===== config.mk =====
export PLATFORM = asap7
export DESIGN_NAME = nodf_status_tracker_flat
export DESIGN_NICKNAME = d
export VERILOG_FILES = /design/src/rtl/nodf_status_tracker_if.sv /design/src/rtl/nodf_status_tracker.sv /design/src/flat_wrapper.sv
export SDC_FILE = /design/constraint.sdc
export NUM_CORES = 1
export LEC_CHECK = 0
export ABC_AREA = 1
export BUFFER_PORTS_ARGS = -buffer_cell BUFx4_ASAP7_75t_R
export CAP_MARGIN = 10
export CORE_MARGIN = 1
export CORE_UTILIZATION = 35
export CORNER = BC
export CTS_BUF_LIST = BUFx8_ASAP7_75t_R
export DETAILED_ROUTE_END_ITERATION = 8
export PLACE_DENSITY = 0.54
export SLEW_MARGIN = 40
export SYNTH_ARGS = -nofsm -noshare
export SYNTH_HDL_FRONTEND = slang
export SYNTH_SLANG_ARGS = --single-unit

===== constraint.sdc =====
# times in ps, capacitances in fF
create_clock -name clock -period 480 [get_ports clock]
set_input_delay 24 -clock clock [delete_from_list [all_inputs] [get_ports clock]]
set_output_delay 24 -clock clock [all_outputs]
set_load 0.5 [all_outputs]

===== src/rtl/nodf_status_tracker_if.sv =====
// ---------------------------------------------------------------------------
// nodf_status_tracker_if
// Groups the ap_ctrl handshake of one non-dataflow HLS block so that the
// status tracker can watch it.
//   ap_start    : start request towards the block
//   ap_ready    : block accepts its inputs this cycle
//   ap_done     : block produces a result this cycle
//   ap_continue : downstream accepts the result
// Modports:
//   master : the side that drives the handshake (block/harness)
//   slave  : a passive observer that only samples it
// ---------------------------------------------------------------------------
interface nodf_status_tracker_if;
    logic ap_start;
    logic ap_ready;
    logic ap_done;
    logic ap_continue;

    modport master (output ap_start, output ap_ready, output ap_done, output ap_continue);
    modport slave  (input  ap_start, input  ap_ready, input  ap_done, input  ap_continue);
endinterface


===== src/rtl/nodf_status_tracker.sv =====
// ---------------------------------------------------------------------------
// nodf_status_tracker
// Passive observer of one HLS block's ap_ctrl handshake. Counts start
// handshakes (ap_start & ap_ready) and completions (ap_done & ap_continue),
// keeps start timestamps in a small FIFO to measure per-transaction latency,
// measures the start-to-start interval and publishes a registered status.
// Ports:
//   clock, reset (async, active-low)
//   hs            : handshake interface, observed only
//   finish        : end-of-run flag, freezes the tracker once sampled high
//   status        : 0 IDLE, 1 BUSY, 2 HOLD, 3 FINISHED
//   start_evt/done_evt : one-cycle pulses per handshake
//   txn_started/txn_done/in_flight/cycle_cnt : counters
//   last_latency/max_latency/last_interval   : timing measurements
//   overflow/underflow : sticky error flags
// All outputs are registered and lag the sampled inputs by one cycle.
// ---------------------------------------------------------------------------
module nodf_status_tracker #(
    parameter int CNT_W = 32,
    parameter int DEPTH = 4
) (
    input  logic                       clock,
    input  logic                       reset,
    nodf_status_tracker_if.slave       hs,
    input  logic                       finish,
    output logic [1:0]                 status,
    output logic                       start_evt,
    output logic                       done_evt,
    output logic [CNT_W-1:0]           txn_started,
    output logic [CNT_W-1:0]           txn_done,
    output logic [$clog2(DEPTH):0]     in_flight,
    output logic [CNT_W-1:0]           cycle_cnt,
    output logic [CNT_W-1:0]           last_latency,
    output logic [CNT_W-1:0]           max_latency,
    output logic [CNT_W-1:0]           last_interval,
    output logic                       overflow,
    output logic                       underflow
);
    localparam int PTR_W = $clog2(DEPTH);
    localparam int OCC_W = PTR_W + 1;

    typedef enum logic [1:0] {
        ST_IDLE     = 2'd0,
        ST_BUSY     = 2'd1,
        ST_HOLD     = 2'd2,
        ST_FINISHED = 2'd3
    } status_t;

    status_t              status_r;
    logic                 start_evt_r;
    logic                 done_evt_r;
    logic [CNT_W-1:0]     txn_started_r;
    logic [CNT_W-1:0]     txn_done_r;
    logic [OCC_W-1:0]     occ_r;
    logic [CNT_W-1:0]     cycle_cnt_r;
    logic [CNT_W-1:0]     last_latency_r;
    logic [CNT_W-1:0]     max_latency_r;
    logic [CNT_W-1:0]     last_interval_r;
    logic                 overflow_r;
    logic                 underflow_r;
    logic [CNT_W-1:0]     prev_start_r;
    logic                 have_prev_r;
    logic [CNT_W-1:0]     ts_mem_r [DEPTH];
    logic [PTR_W-1:0]     wr_ptr_r;
    logic [PTR_W-1:0]     rd_ptr_r;

    logic                 s_hs_s;
    logic                 c_hs_s;
    logic                 frozen_s;
    logic                 empty_s;
    logic                 full_s;
    logic                 pop_s;
    logic                 push_s;
    logic                 lat_upd_s;
    logic [CNT_W-1:0]     latency_s;
    logic [OCC_W-1:0]     occ_nxt_s;
    status_t              status_nxt_s;

    // Handshake decode, FIFO control and next status.
    always_comb begin
        s_hs_s    = hs.ap_start & hs.ap_ready;
        c_hs_s    = hs.ap_done & hs.ap_continue;
        frozen_s  = finish | (status_r == ST_FINISHED);
        empty_s   = (occ_r == {OCC_W{1'b0}});
        full_s    = (occ_r == OCC_W'(DEPTH));
        pop_s     = c_hs_s & ~empty_s;
        // Start+completion on an empty FIFO is a zero-latency pass-through:
        // nothing is stored. When full, a push is only possible if a pop frees a slot.
        push_s    = s_hs_s & ~(c_hs_s & empty_s) & (~full_s | pop_s);
        lat_upd_s = pop_s | (c_hs_s & s_hs_s & empty_s);
        if (pop_s) begin
            latency_s = cycle_cnt_r - ts_mem_r[rd_ptr_r];
        end else begin
            latency_s = {CNT_W{1'b0}};
        end
        occ_nxt_s = occ_r + {{PTR_W{1'b0}}, push_s} - {{PTR_W{1'b0}}, pop_s};
        if (frozen_s) begin
            status_nxt_s = ST_FINISHED;
        end else if (hs.ap_done & ~hs.ap_continue) begin
            status_nxt_s = ST_HOLD;
        end else if (occ_nxt_s != {OCC_W{1'b0}}) begin
            status_nxt_s = ST_BUSY;
        end else begin
            status_nxt_s = ST_IDLE;
        end
    end

    // Tracker state: counters, timestamp FIFO, measurements and flags.
    always_ff @(posedge clock or negedge reset) begin
        if (!reset) begin
            status_r        <= ST_IDLE;
            start_evt_r     <= 1'b0;
            done_evt_r      <= 1'b0;
            txn_started_r   <= {CNT_W{1'b0}};
            txn_done_r      <= {CNT_W{1'b0}};
            occ_r           <= {OCC_W{1'b0}};
            cycle_cnt_r     <= {CNT_W{1'b0}};
            last_latency_r  <= {CNT_W{1'b0}};
            max_latency_r   <= {CNT_W{1'b0}};
            last_interval_r <= {CNT_W{1'b0}};
            overflow_r      <= 1'b0;
            underflow_r     <= 1'b0;
            prev_start_r    <= {CNT_W{1'b0}};
            have_prev_r     <= 1'b0;
            wr_ptr_r        <= {PTR_W{1'b0}};
            rd_ptr_r        <= {PTR_W{1'b0}};
            for (int i = 0; i < DEPTH; i++) begin
                ts_mem_r[i] <= {CNT_W{1'b0}};
            end
        end else if (frozen_s) begin
            // Terminal state: everything holds, only the pulses drop.
            status_r    <= status_nxt_s;
            start_evt_r <= 1'b0;
            done_evt_r  <= 1'b0;
        end else begin
            status_r    <= status_nxt_s;
            start_evt_r <= s_hs_s;
            done_evt_r  <= c_hs_s;
            occ_r       <= occ_nxt_s;
            if (cycle_cnt_r != {CNT_W{1'b1}}) begin
                cycle_cnt_r <= cycle_cnt_r + CNT_W'(1'b1);
            end else begin
                cycle_cnt_r <= cycle_cnt_r;
            end
            if (s_hs_s) begin
                txn_started_r <= txn_started_r + CNT_W'(1'b1);
                prev_start_r  <= cycle_cnt_r;
                have_prev_r   <= 1'b1;
                if (have_prev_r) begin
                    last_interval_r <= cycle_cnt_r - prev_start_r;
                end
            end
            if (c_hs_s) begin
                txn_done_r <= txn_done_r + CNT_W'(1'b1);
            end
            if (push_s) begin
                ts_mem_r[wr_ptr_r] <= cycle_cnt_r;
                wr_ptr_r           <= wr_ptr_r + PTR_W'(1'b1);
            end
            if (pop_s) begin
                rd_ptr_r <= rd_ptr_r + PTR_W'(1'b1);
            end
            if (lat_upd_s) begin
                last_latency_r <= latency_s;
                if (latency_s > max_latency_r) begin
                    max_latency_r <= latency_s;
                end
            end
            if (s_hs_s & full_s & ~c_hs_s) begin
                overflow_r <= 1'b1;
            end
            if (c_hs_s & empty_s & ~s_hs_s) begin
                underflow_r <= 1'b1;
            end
        end
    end

    assign status        = status_r;
    assign start_evt     = start_evt_r;
    assign done_evt      = done_evt_r;
    assign txn_started   = txn_started_r;
    assign txn_done      = txn_done_r;
    assign in_flight     = occ_r;
    assign cycle_cnt     = cycle_cnt_r;
    assign last_latency  = last_latency_r;
    assign max_latency   = max_latency_r;
    assign last_interval = last_interval_r;
    assign overflow      = overflow_r;
    assign underflow     = underflow_r;
endmodule


===== src/flat_wrapper.sv =====
// flat-port wrapper written by rule: the top's interface ports become plain ports
module nodf_status_tracker_flat 
#(
    parameter int CNT_W = 32,
    parameter int DEPTH = 4
)
  (clock, reset, finish, status, start_evt, done_evt, txn_started, txn_done, in_flight, cycle_cnt, last_latency, max_latency, last_interval, overflow, underflow, hs_ap_start, hs_ap_ready, hs_ap_done, hs_ap_continue);
  nodf_status_tracker_if hs_i ();
  input  logic clock;
  input  logic reset;
  input  logic finish;
  output logic [1:0] status;
  output logic start_evt;
  output logic done_evt;
  output logic [CNT_W-1:0] txn_started;
  output logic [CNT_W-1:0] txn_done;
  output logic [$clog2(DEPTH):0] in_flight;
  output logic [CNT_W-1:0] cycle_cnt;
  output logic [CNT_W-1:0] last_latency;
  output logic [CNT_W-1:0] max_latency;
  output logic [CNT_W-1:0] last_interval;
  output logic overflow;
  output logic underflow;
  input wire logic [$bits(hs_i.ap_start)-1:0] hs_ap_start;
  input wire logic [$bits(hs_i.ap_ready)-1:0] hs_ap_ready;
  input wire logic [$bits(hs_i.ap_done)-1:0] hs_ap_done;
  input wire logic [$bits(hs_i.ap_continue)-1:0] hs_ap_continue;
  assign hs_i.ap_start = hs_ap_start;
  assign hs_i.ap_ready = hs_ap_ready;
  assign hs_i.ap_done = hs_ap_done;
  assign hs_i.ap_continue = hs_ap_continue;
  nodf_status_tracker #(.CNT_W(CNT_W), .DEPTH(DEPTH)) u_core (.clock(clock), .reset(reset), .hs(hs_i), .finish(finish), .status(status), .start_evt(start_evt), .done_evt(done_evt), .txn_started(txn_started), .txn_done(txn_done), .in_flight(in_flight), .cycle_cnt(cycle_cnt), .last_latency(last_latency), .max_latency(max_latency), .last_interval(last_interval), .overflow(overflow), .underflow(underflow));
endmodule

## Yosys cells after proc, flatten, opt, wreduce, memory -nomap -nowiden

Cells that the tools add are included.

| operators by class | value |
|---|---|
| add/sub/neg operators | 9 |
| order comparisons | 4 |
| equal/unequal tests | 3 |
| mux-type cells | 12 |
| bitwise logic cells | 24 |
| reductions and logical operators | 13 |

Operators with widths:

| operator | count |
|---|---|
| bitwise mux 128 bit | 1 |
| two-way mux 32 bit | 4 |
| adder 32 x 1 -> 32 bit (second input constant) | 3 |
| binary-select mux 32 bit (select 2 bit) | 1 |
| demux 32 bit (select 2 bit) | 1 |
| subtractor 32 bit | 2 |
| > comparator 32 bit | 1 |
| != test 32 bit (second input constant) | 1 |
| AND reduction 2 bit | 8 |
| bitwise AND 1 bit | 12 |
| inverter 1 bit | 7 |
| greater-or-equal comparator 3 bit (second input constant) | 2 |
| inverter 2 -> 3 bit | 2 |
| AND reduction 3 bit | 2 |
| adder 2 x 1 -> 2 bit (second input constant) | 2 |
| two-way mux 2 bit | 2 |
| adder 3 x 1 -> 3 bit | 1 |
| equality test 3 bit (second input constant) | 1 |
| zero test 3 bit | 1 |
| less-than comparator 3 x 1 -> 1 bit (second input constant) | 1 |
| two-way mux 1 bit | 3 |
| bitwise OR 1 bit | 3 |
| nonzero test 3 bit | 1 |
| subtractor 3 x 1 -> 3 bit | 1 |
| 2 further kinds | 2 |

| word-level totals | value |
|---|---|
| bits in registers | 366 |
| input port bits | 7 |
| output and inout bits | 201 |
| word-level logic and storage cells | 85 |

## Logic depth before layout (Yosys ltp)

Gate-level depths: netlist of run 1.

| logic depth | value |
|---|---|
| word-level depth | 11 |
| mapped depth | 29 |
| mapped depth without buffers | 25 |

## Worst setup path before layout of run 1

Ideal clock, no wire load.

| timing path | value |
|---|---|
| path kind | reg-to-reg |
| start | register u_core.rd_ptr_r[1] |
| end | register u_core.max_latency_r[3], in the netlist u_core.max_latency[3] |
| setup time | 6.1 ps |
| data arrival time | 458.3 ps |
| data required time | 473.9 ps |
| path slack | 15.6 ps |
| stages on the path, launching flop included | 27 |
| path buffers | 5 |
| period minus slack after synthesis | 464.4 ps |
| path through | DFFASRHQNx1 > BUFx6f > BUFx6f > BUFx3 > OAI21x1 > NOR2x1 > NOR2x1 > FAx1 > NAND3x1 > AOI21x1 > NAND2x2 > AND2x4 > OAI21x1 > AOI21x1 > AND2x2 > NOR2x2 > XOR2x2 > NAND2x1 > NOR2x1 > NAND2x2 > NOR2x1 > AOI21x1 > BUFx6f > OAI21x1 > BUFx6f > NOR2x1 > NOR2x1 |

| on the way | value |
|---|---|
| longest elaborated chain between the ends | 8 |

Ends and longest elaborated chain:

| what | RTL line | source |
|---|---|---|
| from (decl) | nodf_status_tracker.sv:65 | `logic [PTR_W-1:0] rd_ptr_r;` |
| from (signal assigned) | nodf_status_tracker.sv:126 | `rd_ptr_r <= {PTR_W{1'b0}};` |
| from (signal assigned) | nodf_status_tracker.sv:161 | `rd_ptr_r <= rd_ptr_r + PTR_W'(1'b1);` |
| inverter 2 -> 3 bit (not written as such) (*) | nodf_status_tracker.sv:92 | `latency_s = cycle_cnt_r - ts_mem_r[rd_ptr_r];` |
| binary-select mux 32 bit (select 2 bit) (*) | nodf_status_tracker.sv:92 |  |
| two-way mux 32 bit (not written as such) (*) (2 in a row) | nodf_status_tracker.sv:92 |  |
| subtractor 32 bit (*) | nodf_status_tracker.sv:92 |  |
| two-way mux 32 bit (*) | nodf_status_tracker.sv:91 | `if (pop_s) begin` |
| > comparator 32 bit | nodf_status_tracker.sv:165 | `if (latency_s > max_latency_r) begin` |
| AND reduction 3 bit (no line) | -- |  |
| to (signal assigned) | nodf_status_tracker.sv:119 | `max_latency_r <= {CNT_W{1'b0}};` |
| to (signal assigned) | nodf_status_tracker.sv:166 | `max_latency_r <= latency_s;` |
| to (decl) | nodf_status_tracker.sv:57 | `logic [CNT_W-1:0] max_latency_r;` |

Mark *: on every way between the ends. The rest lies on a longest branch, timed or not. The select of a mux whose other input is x is not followed.
A chain may end at the register's enable or synchronous reset.

## Worst setup path after layout of run 1

| timing path | value |
|---|---|
| start | register u_core.rd_ptr_r[0] |
| end | register u_core.max_latency_r[25], in the netlist u_core.max_latency[25] |

Same word-level chain as after synthesis.

==> results of run 1 <==
[layer usage]
layer | share of wire (%) | up-vias | global-route usage (%)
M1 | - | 9828 | -
M2 | 44 | 14700 | 24.0
M3 | 47 | 1120 | 17.4
M4 | 7.2 | 205 | 1.95
M5 | 2.5 | 0 | 1.69
M6 | 0 | 0 | 0
M7 | 0 | - | 0
[state kept, by name, indices dropped and copies added, names as in the netlist]
name / flops
u_core.start_evt: 1
u_core.cycle_cnt: 32
u_core.have_prev_r: 1
u_core.overflow: 1
u_core.txn_started: 32
u_core.wr_ptr_r: 2
u_core.status: 2
u_core.done_evt: 1
u_core.ts_mem_r: 128
u_core.txn_done: 32
u_core.prev_start_r: 32
u_core.rd_ptr_r: 2
u_core.last_interval: 32
u_core.max_latency: 32
u_core.underflow: 1
u_core.in_flight: 3
u_core.last_latency: 32
[critical path, stage by stage, from the launching register on]
cell and delay (ps):
DFFASRHQNx1 43, BUFx6f 17, BUFx3 13, BUFx4 32
NOR3x1 24, NOR2x1 19, NAND2x1 12, NAND2x1 15
NOR2x1 16, BUFx3 18, NAND2x1 10, AOI21x1 12
OAI21x1 21, NAND2x1 14, AND2x2 23, NOR2x2 11
XOR2x2 23, NOR2x1 12, NAND2x1 12, NOR2x1 10
NOR2x1 9, NOR2x1 9, NOR2x1 12, NAND2x2 18
BUFx6f 21, AOI21x1 10, NOR2x1 9
[path summary, 6_finish.rpt]
path                                                 endpoint  cells past startpoint                      startpoint  slack (ps)
setup / recovery           u_core.max_latency[25]$_DFFE_PN0P_                     26  u_core.rd_ptr_r[0]$_DFFE_PN0P_           8
hold / removal             u_core.txn_started[24]$_DFFE_PN0P_                      5                           reset           5
setup reg to reg           u_core.max_latency[25]$_DFFE_PN0P_                     26  u_core.rd_ptr_r[0]$_DFFE_PN0P_           8
hold reg to reg                  u_core.underflow$_DFFE_PN0P_                      1    u_core.underflow$_DFFE_PN0P_          38
max in group asynchronous     u_core.txn_done[31]$_DFFE_PN0P_                      7                           reset         389
min in group clock          u_core.txn_started[3]$_DFFE_PN0P_                      5                     hs_ap_ready           8
[power groups by stage]
stage                     Combinational, mW  Sequential, mW  Clock (mW)
after floorplan                       0.929            1.05           0
after global placement                 1.18            1.06           0
after detailed placement               1.18            1.06           0
after CTS                              1.19            1.04        1.03
after global routing                   1.35            1.04        1.08
final                                  1.29            1.04        1.01
[Yosys cell counts (all sizes together) (5+ instances only)]
cell type  number  area share (%)
NOR2          522              13
INV           377             4.6
DFFASRHQN     366              38
AO21          282             6.8
NAND2         227             5.6
OAI21         184             5.9
AOI21         158             5.1
XOR2          128             5.7
BUF           127             3.0
AND2           87             2.1
AND3           76             1.8
OA21           40             1.1
NOR3           35             1.5
XNOR2          34             1.5
NAND3          23             1.0
MAJ            18            0.65
AND5           15            0.48
AND4           13            0.37
OR2            11            0.27
AOI22           5            0.20
OAI22           5            0.20
[per-stage QoR]
step	utilization, %	setup TNS (ps)	area (um2)	std cells	power [mW]
finish	42.5	0	435	3809	3.34
global route	42.5	-115	435	3809	3.47
CTS	41.3	-0.852	423	3720	3.26
detailed placement	40.0	-0.597	410	3622	2.24
global placement	40.0	0	410	3622	2.24
floorplan	-	0	378	3127	1.98
[cell usage in the layout (no fill, tap or decap), drive strengths merged, types with 128 or more instances in the layout]
cell type,n
OAI21,184
NAND2,227
BUF,484
NOR2,522
AO21,282
TIEHI,366
XOR2,128
DFFASRHQN,366
AOI21,158
INV,406
[timing repair]
action,CTS,global route
resized for setup,7,62
hold buffers,11,0
cloned,0,10
endpoints found under the hold margin,71,0
pin swaps,1,87
endpoints found under the setup margin,13,32
setup buffers,2,75
[kinds of logic after synthesis]
kind of cell / after synthesis
adder cells (fa/ha/maj): 22
AND/OR/NAND/NOR: 1018
other: 1
flip-flops: 366
XOR/XNOR: 162
buffers and inverters: 504
AO/OA/AOI/OAI: 689
[final cells by class]
type	instances	area, um2	share of cell area (%)
clock buffer	59	10.3	2.38
multi-input combinational	1891	198	45.6
sequential	366	139	31.9
timing repair buffer	425	44.4	10.2
clock inverter	26	1.44	0.332
inverter	377	16.8	3.87
timing repair inverter	3	0.248	0.0570
tie	366	16.0	3.68
tap	296	8.63	1.99
==> flow_summary.toml, run 1 <==
[detailed_routing]
vias = 25900
drc_errors = 0
viasPerCell = 6.79
routed_wl_um = 9130
first_pass_iters = 4
drtIter0Drc = 515
wl_per_cell_um = 2.40
routed-wl-m3_um = 4260
wl_m4_um = 661
ant_nets = 0
wl_m2_um = 3990

[synthesis]
netlist_instances = 2762
syn_area_um2 = 362
synth_top_flop_cell = "DFFASRHQNx1"
ys_types = 42
syn_avg_cell_area_um2 = 0.131
synthArstFlopShare_pct = 100
yosys.area_share.simple_pct = 26.2
synth-compound-area-share_pct = 19.9
ys_warn_count = 1
synthXorXnorAreaFrac_pct = 7.17
synthAdderAreaFrac_pct = 0.877
synth_seq_area_share_pct = 38.3
ys_ff_latch = 366
synth_comb_area_leader = "simple AND/OR/NAND/NOR gates"

[worst_setup_path]
critPathMaxFanout = 17
crit_type = "reg2reg"
cp.required_ps = 534
critPathArrivalTime_ps = 526
endpoint_kind = "flop"
start_kind = "flop"

[power]
p_comb_share_pct = 38.7
p_clk_share_pct = 30.3
p_int_mw = 2.10
switchingPower_mw = 1.24
peakVddDrop_mv = 2.89
swShare_pct = 37.1
power.leakage_nw = 267
p_seq_share_pct = 31.0
power_density_mw_per_mm2 = 7690

[clock_network]
cts_made_buffers = 47
cts_sinks = 366
root_buffer = "BUFx8"
insertion_delay_ps = 70
htree_levels = 2
cts_buffer_depth = 3
cts_tree = "done"
path_clk_slew_ps = 11

[sta]
final.min_clock_period_ps = 472
tightest_slew_ps = 156
slew_headroom_pct = 51.4
timing.fmax_ghz = 2.12
hold_viol = 0
slew_violations = 0
rsz0062_at_grt = "true"
fin_skew_ps = 5.83
finalWorstSetupSlack_ps = 8.30
fin_hold_ws_ps = 4.76
period_share_pct = 98.3
setup_viol = 0

[die]
start_util_pct = 35.4
pin_count = 208
die_area_mm2 = 0.00117
fp.dieW_um = 34.2
fp-row-count = 118
die_y_um = 34.2
fp.coreArea_mm2 = 0.00102

[finish]
antenna_cells = 0
drive_gt1_share_pct = 24.9
syn_to_final_growth_pct = 19.9
n_fill_cell = 5491
nets = 3488

[grt]
grt_max_degree = 66
grt_pass1_vias = 22300
grt_pass1_wl_um = 13300
overflow = 0
grt_usage_pct = 9.17

[flow_run]
max_cap_violations = 0

[placed_design]
routabilityCongestion = 0.564
place_ws_ps = -0.467
post-dp-hpwl_um = 6840
io_buffers = 207

[run_status]
outcome = "finished, final reports clean"

[hold_path]
hold_class = "in2async"
Note: power is estimated with default switching activity, not from simulation.
==> inputs of run 2 (changes only) <==
- ABC_AREA: 1 -> 0
- BUFFER_PORTS_ARGS: -buffer_cell BUFx4_ASAP7_75t_R -> -buffer_cell BUFx2_ASAP7_75t_R
==> run 2 against run 1 <==
Net effect:
- the flow now finishes with violations (negative setup slack)
- register-to-register slack got worse by 31 ps
- sequential power about the same
- clock skew up 1.3 ps
- fmax is 6.1% lower
- critical path type unchanged
- largest cell class unchanged
==> flow_summary.toml, run 2 <==
[detailed_routing]
drc_errors = 0
wl_per_cell_um = 2.37
wl_m4_um = 647
routed_wl_um = 8370
wl_m2_um = 3680
viasPerCell = 7.15
first_pass_iters = 4
vias = 25300
routed-wl-m3_um = 3850
drtIter0Drc = 457
ant_nets = 0
top_layer = "M5"

[synthesis]
yosys.area.top_type = "DFFASRHQNx1"
ys_types = 42
synth_top_area_share_pct = 40.2
syn_area_um2 = 345
yosys-top-cells-area = "DFFASRHQNx1 40%, OA21x2 8.1%, XNOR2x2 7.3%, NAND2x1 7.0%, INVx1 3.6%"
synthArstFlopShare_pct = 100
ys_warn_count = 1
ys_ff_latch = 366
netlist_instances = 2477
yosysMostFrequentCell = "DFFASRHQNx1"
synth_seq_area_share_pct = 40.2
ys_top_cells_by_count = "366 x DFFASRHQNx1, 288 x INVx1, 278 x NAND2x1"
syn_avg_cell_area_um2 = 0.139
synth_top_flop_cell = "DFFASRHQNx1"

[die]
fp.dieW_um = 33.4
fp-row-count = 116
die_area_mm2 = 0.00112
fp.coreArea_um2 = 983
die_y_um = 33.4
pin_count = 208
start_util_pct = 35.1

[finish]
drive_gt1_share_pct = 40.7
nets = 3218
instances_no_fill = 3533
final_cell_mix = "366 x DFFASRHQNx1, 366 x TIEHIx1, 301 x INVx1"
largest-register = "u_core.ts_mem_r"
antenna_cells = 0
design_area_um2 = 410
syn_to_final_growth_pct = 18.7
largest_reg_flops = 128

[worst_setup_path]
critPathMaxFanout = 14
rr_worst_depth = 20
endpoint_kind = "flop"
start_kind = "flop"
critPathArrivalTime_ps = 555
cp.required_ps = 533
crit_type = "reg2reg"

[clock_network]
insertion_delay_ps = 72
cts_tree = "done"
path_clk_slew_ps = 13
cts_made_buffers = 45
htree_levels = 2
cts_sinks = 366
cts_buffer_depth = 3
root_buffer = "BUFx8"

[hold_path]
hold_class = "in2async"

[power]
power_density_mw_per_mm2 = 7740
power.leakage_nw = 251
peakVddDrop_mv = 2.01

[sta]
finalWorstSetupSlack_ps = -22.3
fin_hold_ws_ps = 2.54
final.min_clock_period_ps = 502
rsz0062_at_grt = "true"
tightest_slew_ps = 170
timing.fmax_ghz = 1.99
fin_skew_ps = 7.14
period_share_pct = 105
slew_headroom_pct = 46.9
slew_violations = 0
setup_viol = 32
hold_viol = 0

[placed_design]
dpl.cell_count = 3427
io_buffers = 207
place_area_um2 = 396
routabilityCongestion = 0.575
post-dp-hpwl_um = 6350

[run_status]
violations = "negative setup slack"
outcome = "finished with violations"

[grt]
grt_usage_pct = 8.86
grt_pass1_wl_um = 12700
grt_pass1_vias = 22800
grt_max_degree = 96
overflow = 0

[flow_run]
max_cap_violations = 0
run 2: cell count changes in the layout (fill, tap and decap cells not counted), moves of 77 or more:
cell     delta
AOI21x1   -134
XNOR2x2   +124
OA21x2    +234
BUFx2     +212
INVx1      -82
BUFx4     -207
NAND2x1    +77
OA211x2    +94
NOR2x1    -429
XOR2x2    -115
AO21x1    -171
OR3x1      +93
OAI21x1   -129
run 2: worst paths after layout:
kind	slack (ps)	end	start
min in group clock	7	u_core.underflow$_DFFE_PN0P_	hs_ap_start
worst min register to register	37	u_core.underflow$_DFFE_PN0P_	u_core.underflow$_DFFE_PN0P_
worst min-delay path	3	u_core.ts_mem_r[37]$_DFFE_PN0P_	reset
worst max register to register	-22	u_core.max_latency[28]$_DFFE_PN0P_	u_core.rd_ptr_r[1]$_DFFE_PN0P_
max in group asynchronous	407	u_core.ts_mem_r[44]$_DFFE_PN0P_	reset
worst max-delay path	-22	u_core.max_latency[28]$_DFFE_PN0P_	u_core.rd_ptr_r[1]$_DFFE_PN0P_
run 2: per-layer routing:
metal  track usage [%]  up-vias
M1                   -     9434
M2                23.0    14400
M3                16.8     1258
M4                2.04      183
M5                1.60        0
M6                   0        0
M7                   0        -
run 2: cells by family (layout without fill, tap and decap cells):
family	Yosys count	count (layout)	share of synthesized area, %
XOR/XNOR	172	172	8.00
adder cells (fa/ha/maj)	40	40	1.61
AND/OR/NAND/NOR	819	819	22.0
flip-flops	366	366	40.2
AO/OA/AOI/OAI	661	661	21.8
other	1	366	0.0127
buffers and inverters	418	818	6.40
run 2: metrics by stage:
step           setup slack (ps)  power (mW)  util (%)  TNS, ps
4_1_cts                   -21.6        3.19      41.6     -581
2_1_floorplan             -14.5        1.90         -     -423
3_5_place_dp              -15.6        2.17      40.3     -401
3_3_place_gp              -8.41        2.17      40.3     -197
6_report                  -22.3        3.17      41.7     -629
5_1_grt                   -34.7        3.28      41.7    -1052
run 2: final cells by class:
| class | instances | area (um2) |
|---|---|---|
| Tie cell | 366 | 16.0 |
| Timing Repair Buffer | 446 | 37.7 |
| Clock inverter | 24 | 1.63 |
| Inverter | 290 | 12.7 |
| Tap cell | 291 | 8.49 |
| Fill cell | 5032 | 573 |
| Sequential cell | 366 | 139 |
| Multi-Input combinational cell | 1692 | 184 |
| Clock buffer | 58 | 10.1 |
run 2: critical path, stage by stage (launching register included):
cell,delay [ps]
DFFASRHQNx1,49
BUFx3,19
OA211x2,28
OA21x2,21
FAx1,18
BUFx3,21
NOR2x1,8
AO221x1,26
AO31x2,18
OR3x1,25
NAND2x1,17
XOR2x2,32
AO21x1,16
AND5x1,32
AND3x1,18
AND5x1,31
AND4x1,26
OR2x2,17
AO21x2,18
BUFx6f,17
AO22x1,19
run 2: repair_timing:
action,in CTS,in global routing
resized for setup,0,4
setup endpoints to repair,32,33
hold endpoints to repair,48,0
hold buffers,16,0
setup buffers,2,2
cloned,0,1
run 2: where the power goes:
| group | switching [mW] | internal (mW) |
|---|---|---|
| Combinational | 0.535 | 0.588 |
| Sequential | 0.0651 | 0.974 |
| Clock | 0.449 | 0.559 |
| Total | 1.05 | 2.12 |
==> inputs of run 3 (changes only) <==
- RECOVER_POWER: default -> 100
==> run 3 against run 2 <==
Net effect:
- the flow still finishes with violations (negative setup slack)
- sequential power about the same
- power hardly changed
- non-clock buffer count is the same
- critical path type unchanged
- hold slack better by 3.9 ps
- sequential share of layout area increased by 0.094 points
- final cell count unchanged
- combinational power barely moved
- first-iteration DRC count grew 3.9%
- setup slack better by 1.2 ps
- clock power is essentially flat
- global-route usage unchanged
- register-to-register slack barely moved
==> flow_summary.toml, run 3 (synthesis gave the netlist of run 2 again) <==
[finish]
nets = 3218
final_cell_mix = "366 x DFFASRHQNx1, 366 x TIEHIx1, 303 x INVx1"
utilization_pct = 41.6
drive_gt1_share_pct = 40.5
largest_reg_flops = 128
instances_no_fill = 3533
n_fill_cell = 5045
antenna_cells = 0
largest-register = "u_core.ts_mem_r"
design_area_um2 = 409
syn_to_final_growth_pct = 18.4

[die]
start_util_pct = 35.1
fp.coreArea_um2 = 983
fp.dieW_um = 33.4
die_area_mm2 = 0.00112
pin_count = 208
die_y_um = 33.4
fp-row-count = 116

[sta]
hold_viol = 0
tns_ps = -608
slew_headroom_pct = 2.48
rsz0062_at_grt = "true"
finalWorstSetupSlack_ps = -21.1
final.min_clock_period_ps = 501
period_share_pct = 104
setup_viol = 32
tightest_slew_ps = 312
fin_skew_ps = 7.24
slew_violations = 0
timing.fmax_ghz = 2.00

[worst_setup_path]
crit_type = "reg2reg"
rr_worst_depth = 20
crit_path_max_incr_delay_ps = 49
cp.required_ps = 534
slowest_stage = "DFFASRHQNx1"
critPathArrivalTime_ps = 555
path_cells = "BUFx3 > OA211x2 > OA21x2 > FAx1 > BUFx3 > NOR2x1 > AO221x1 > AO31x2 > OR3x1 > NAND2x1 > XOR2x2 > AO21x1 > AND5x1 > AND3x1 > AND5x1 > AND4x1 > OR2x2 > AO21x2 > BUFx6f > AO22x1"
endpoint_kind = "flop"
critPathMaxFanout = 14
start_kind = "flop"

[detailed_routing]
wl_per_cell_um = 2.37
viasPerCell = 7.16
drc_errors = 0
ant_nets = 0
drtIter0Drc = 475
routed_wl_um = 8390
first_pass_iters = 4
vias = 25300

[power]
p_total_mw = 3.17
power_density_mw_per_mm2 = 7760
power.leakage_nw = 249
peakVddDrop_mv = 2.01

[clock_network]
path_clk_slew_ps = 12
cts_made_buffers = 45
cts_sinks = 366
insertion_delay_ps = 73
cts_tree = "done"
cts_buffer_depth = 3
htree_levels = 2
root_buffer = "BUFx8"

[grt]
grt_pass1_vias = 22800
grt_pass1_wl_um = 12700
grt_max_degree = 96
grt_usage_pct = 8.86
overflow = 0

[run_status]
violations = "negative setup slack"
outcome = "finished with violations"

[placed_design]
io_buffers = 207
routabilityCongestion = 0.575
post-dp-hpwl_um = 6350
place_area_um2 = 396
dpl.cell_count = 3427

[hold_path]
min_path_cells = 6
hold_class = "in2reg"

[flow_run]
max_cap_violations = 0
-- run 3: cell count changes in the layout (fill, tap and decap cells not counted) --
| cell | change |
|---|---|
| BUFx16f | -1 |
| BUFx2 | +34 |
| BUFx3 | -28 |
| BUFx6f | -4 |
| BUFx8 | -1 |
| INVx1 | +2 |
| INVx2 | -2 |
| OR3x1 | +4 |
| OR3x2 | -4 |
-- run 3: path summary, 6_finish.rpt --
| path | slack [ps] | endpoint | start |
|---|---|---|---|
| max in group asynchronous | 301 | u_core.rd_ptr_r[0]$_DFFE_PN0P_ | reset |
| min | 6 | u_core.underflow$_DFFE_PN0P_ | hs_ap_start |
| max | -21 | u_core.max_latency[28]$_DFFE_PN0P_ | u_core.rd_ptr_r[1]$_DFFE_PN0P_ |
| max reg2reg | -21 | u_core.max_latency[28]$_DFFE_PN0P_ | u_core.rd_ptr_r[1]$_DFFE_PN0P_ |
| min reg2reg | 37 | u_core.underflow$_DFFE_PN0P_ | u_core.underflow$_DFFE_PN0P_ |
| min in group asynchronous | 21 | u_core.ts_mem_r[37]$_DFFE_PN0P_ | reset |
-- run 3: repair_timing --
action                                  in CTS  in global routing
hold buffers                                16                  0
endpoints found under the hold margin       48                  0
gates resized for setup                      0                  4
gates cloned                                 0                  1
pin swaps                                    0                  0
endpoints found under the setup margin      32                 33
setup buffers                                2                  2
-- run 3: area by class of cell --
class	instances	area, um2	area share, %
Multi-Input combinational cell	1692	184	45.1
Timing Repair Buffer	446	36.6	8.96
Clock buffer	58	10.1	2.48
Tie cell	366	16.0	3.92
Clock inverter	24	1.63	0.400
Inverter	290	12.7	3.11
Sequential cell	366	139	33.9
Tap cell	291	8.49	2.08
-- run 3: report_power, final --
part | internal [mW] | leakage, nW | switching (mW)
clock | 0.559 | 9.63 | 0.450
sequential | 0.975 | 43.1 | 0.0651
combinational | 0.585 | 196 | 0.535
-- run 3: worst max-delay path: cells and delay by family, from the launching register on --
| kind | cells | cell delay, ps |
|---|---|---|
| AND/OR/NAND/NOR | 8 | 175 |
| flip-flops | 1 | 49 |
| buffers and inverters | 3 | 58 |
| AO/OA/AOI/OAI | 7 | 146 |
| adder cells (fa/ha/maj) | 1 | 18 |
| XOR/XNOR | 1 | 32 |
-- run 3: per-layer routing --
| metal | wire, um | GRT usage (%) |
|---|---|---|
| M2 | 3670 | 23.0 |
| M4 | 655 | 2.04 |
| M3 | 3860 | 16.8 |
| M5 | 197 | 1.60 |
| M6 | 0 | 0 |
| M7 | 0 | 0 |
-- run 3: stage by stage --
| stage | hold slack, ps | worst slack (ps) |
|---|---|---|
| 2_1_floorplan | 7.10 | -14.5 |
| 3_3_place_gp | 31.0 | -8.41 |
| 3_5_place_dp | 30.4 | -15.6 |
| 4_1_cts | 0.117 | -21.6 |
| 5_1_grt | 1.43 | -34.7 |
| 6_report | 6.46 | -21.1 |
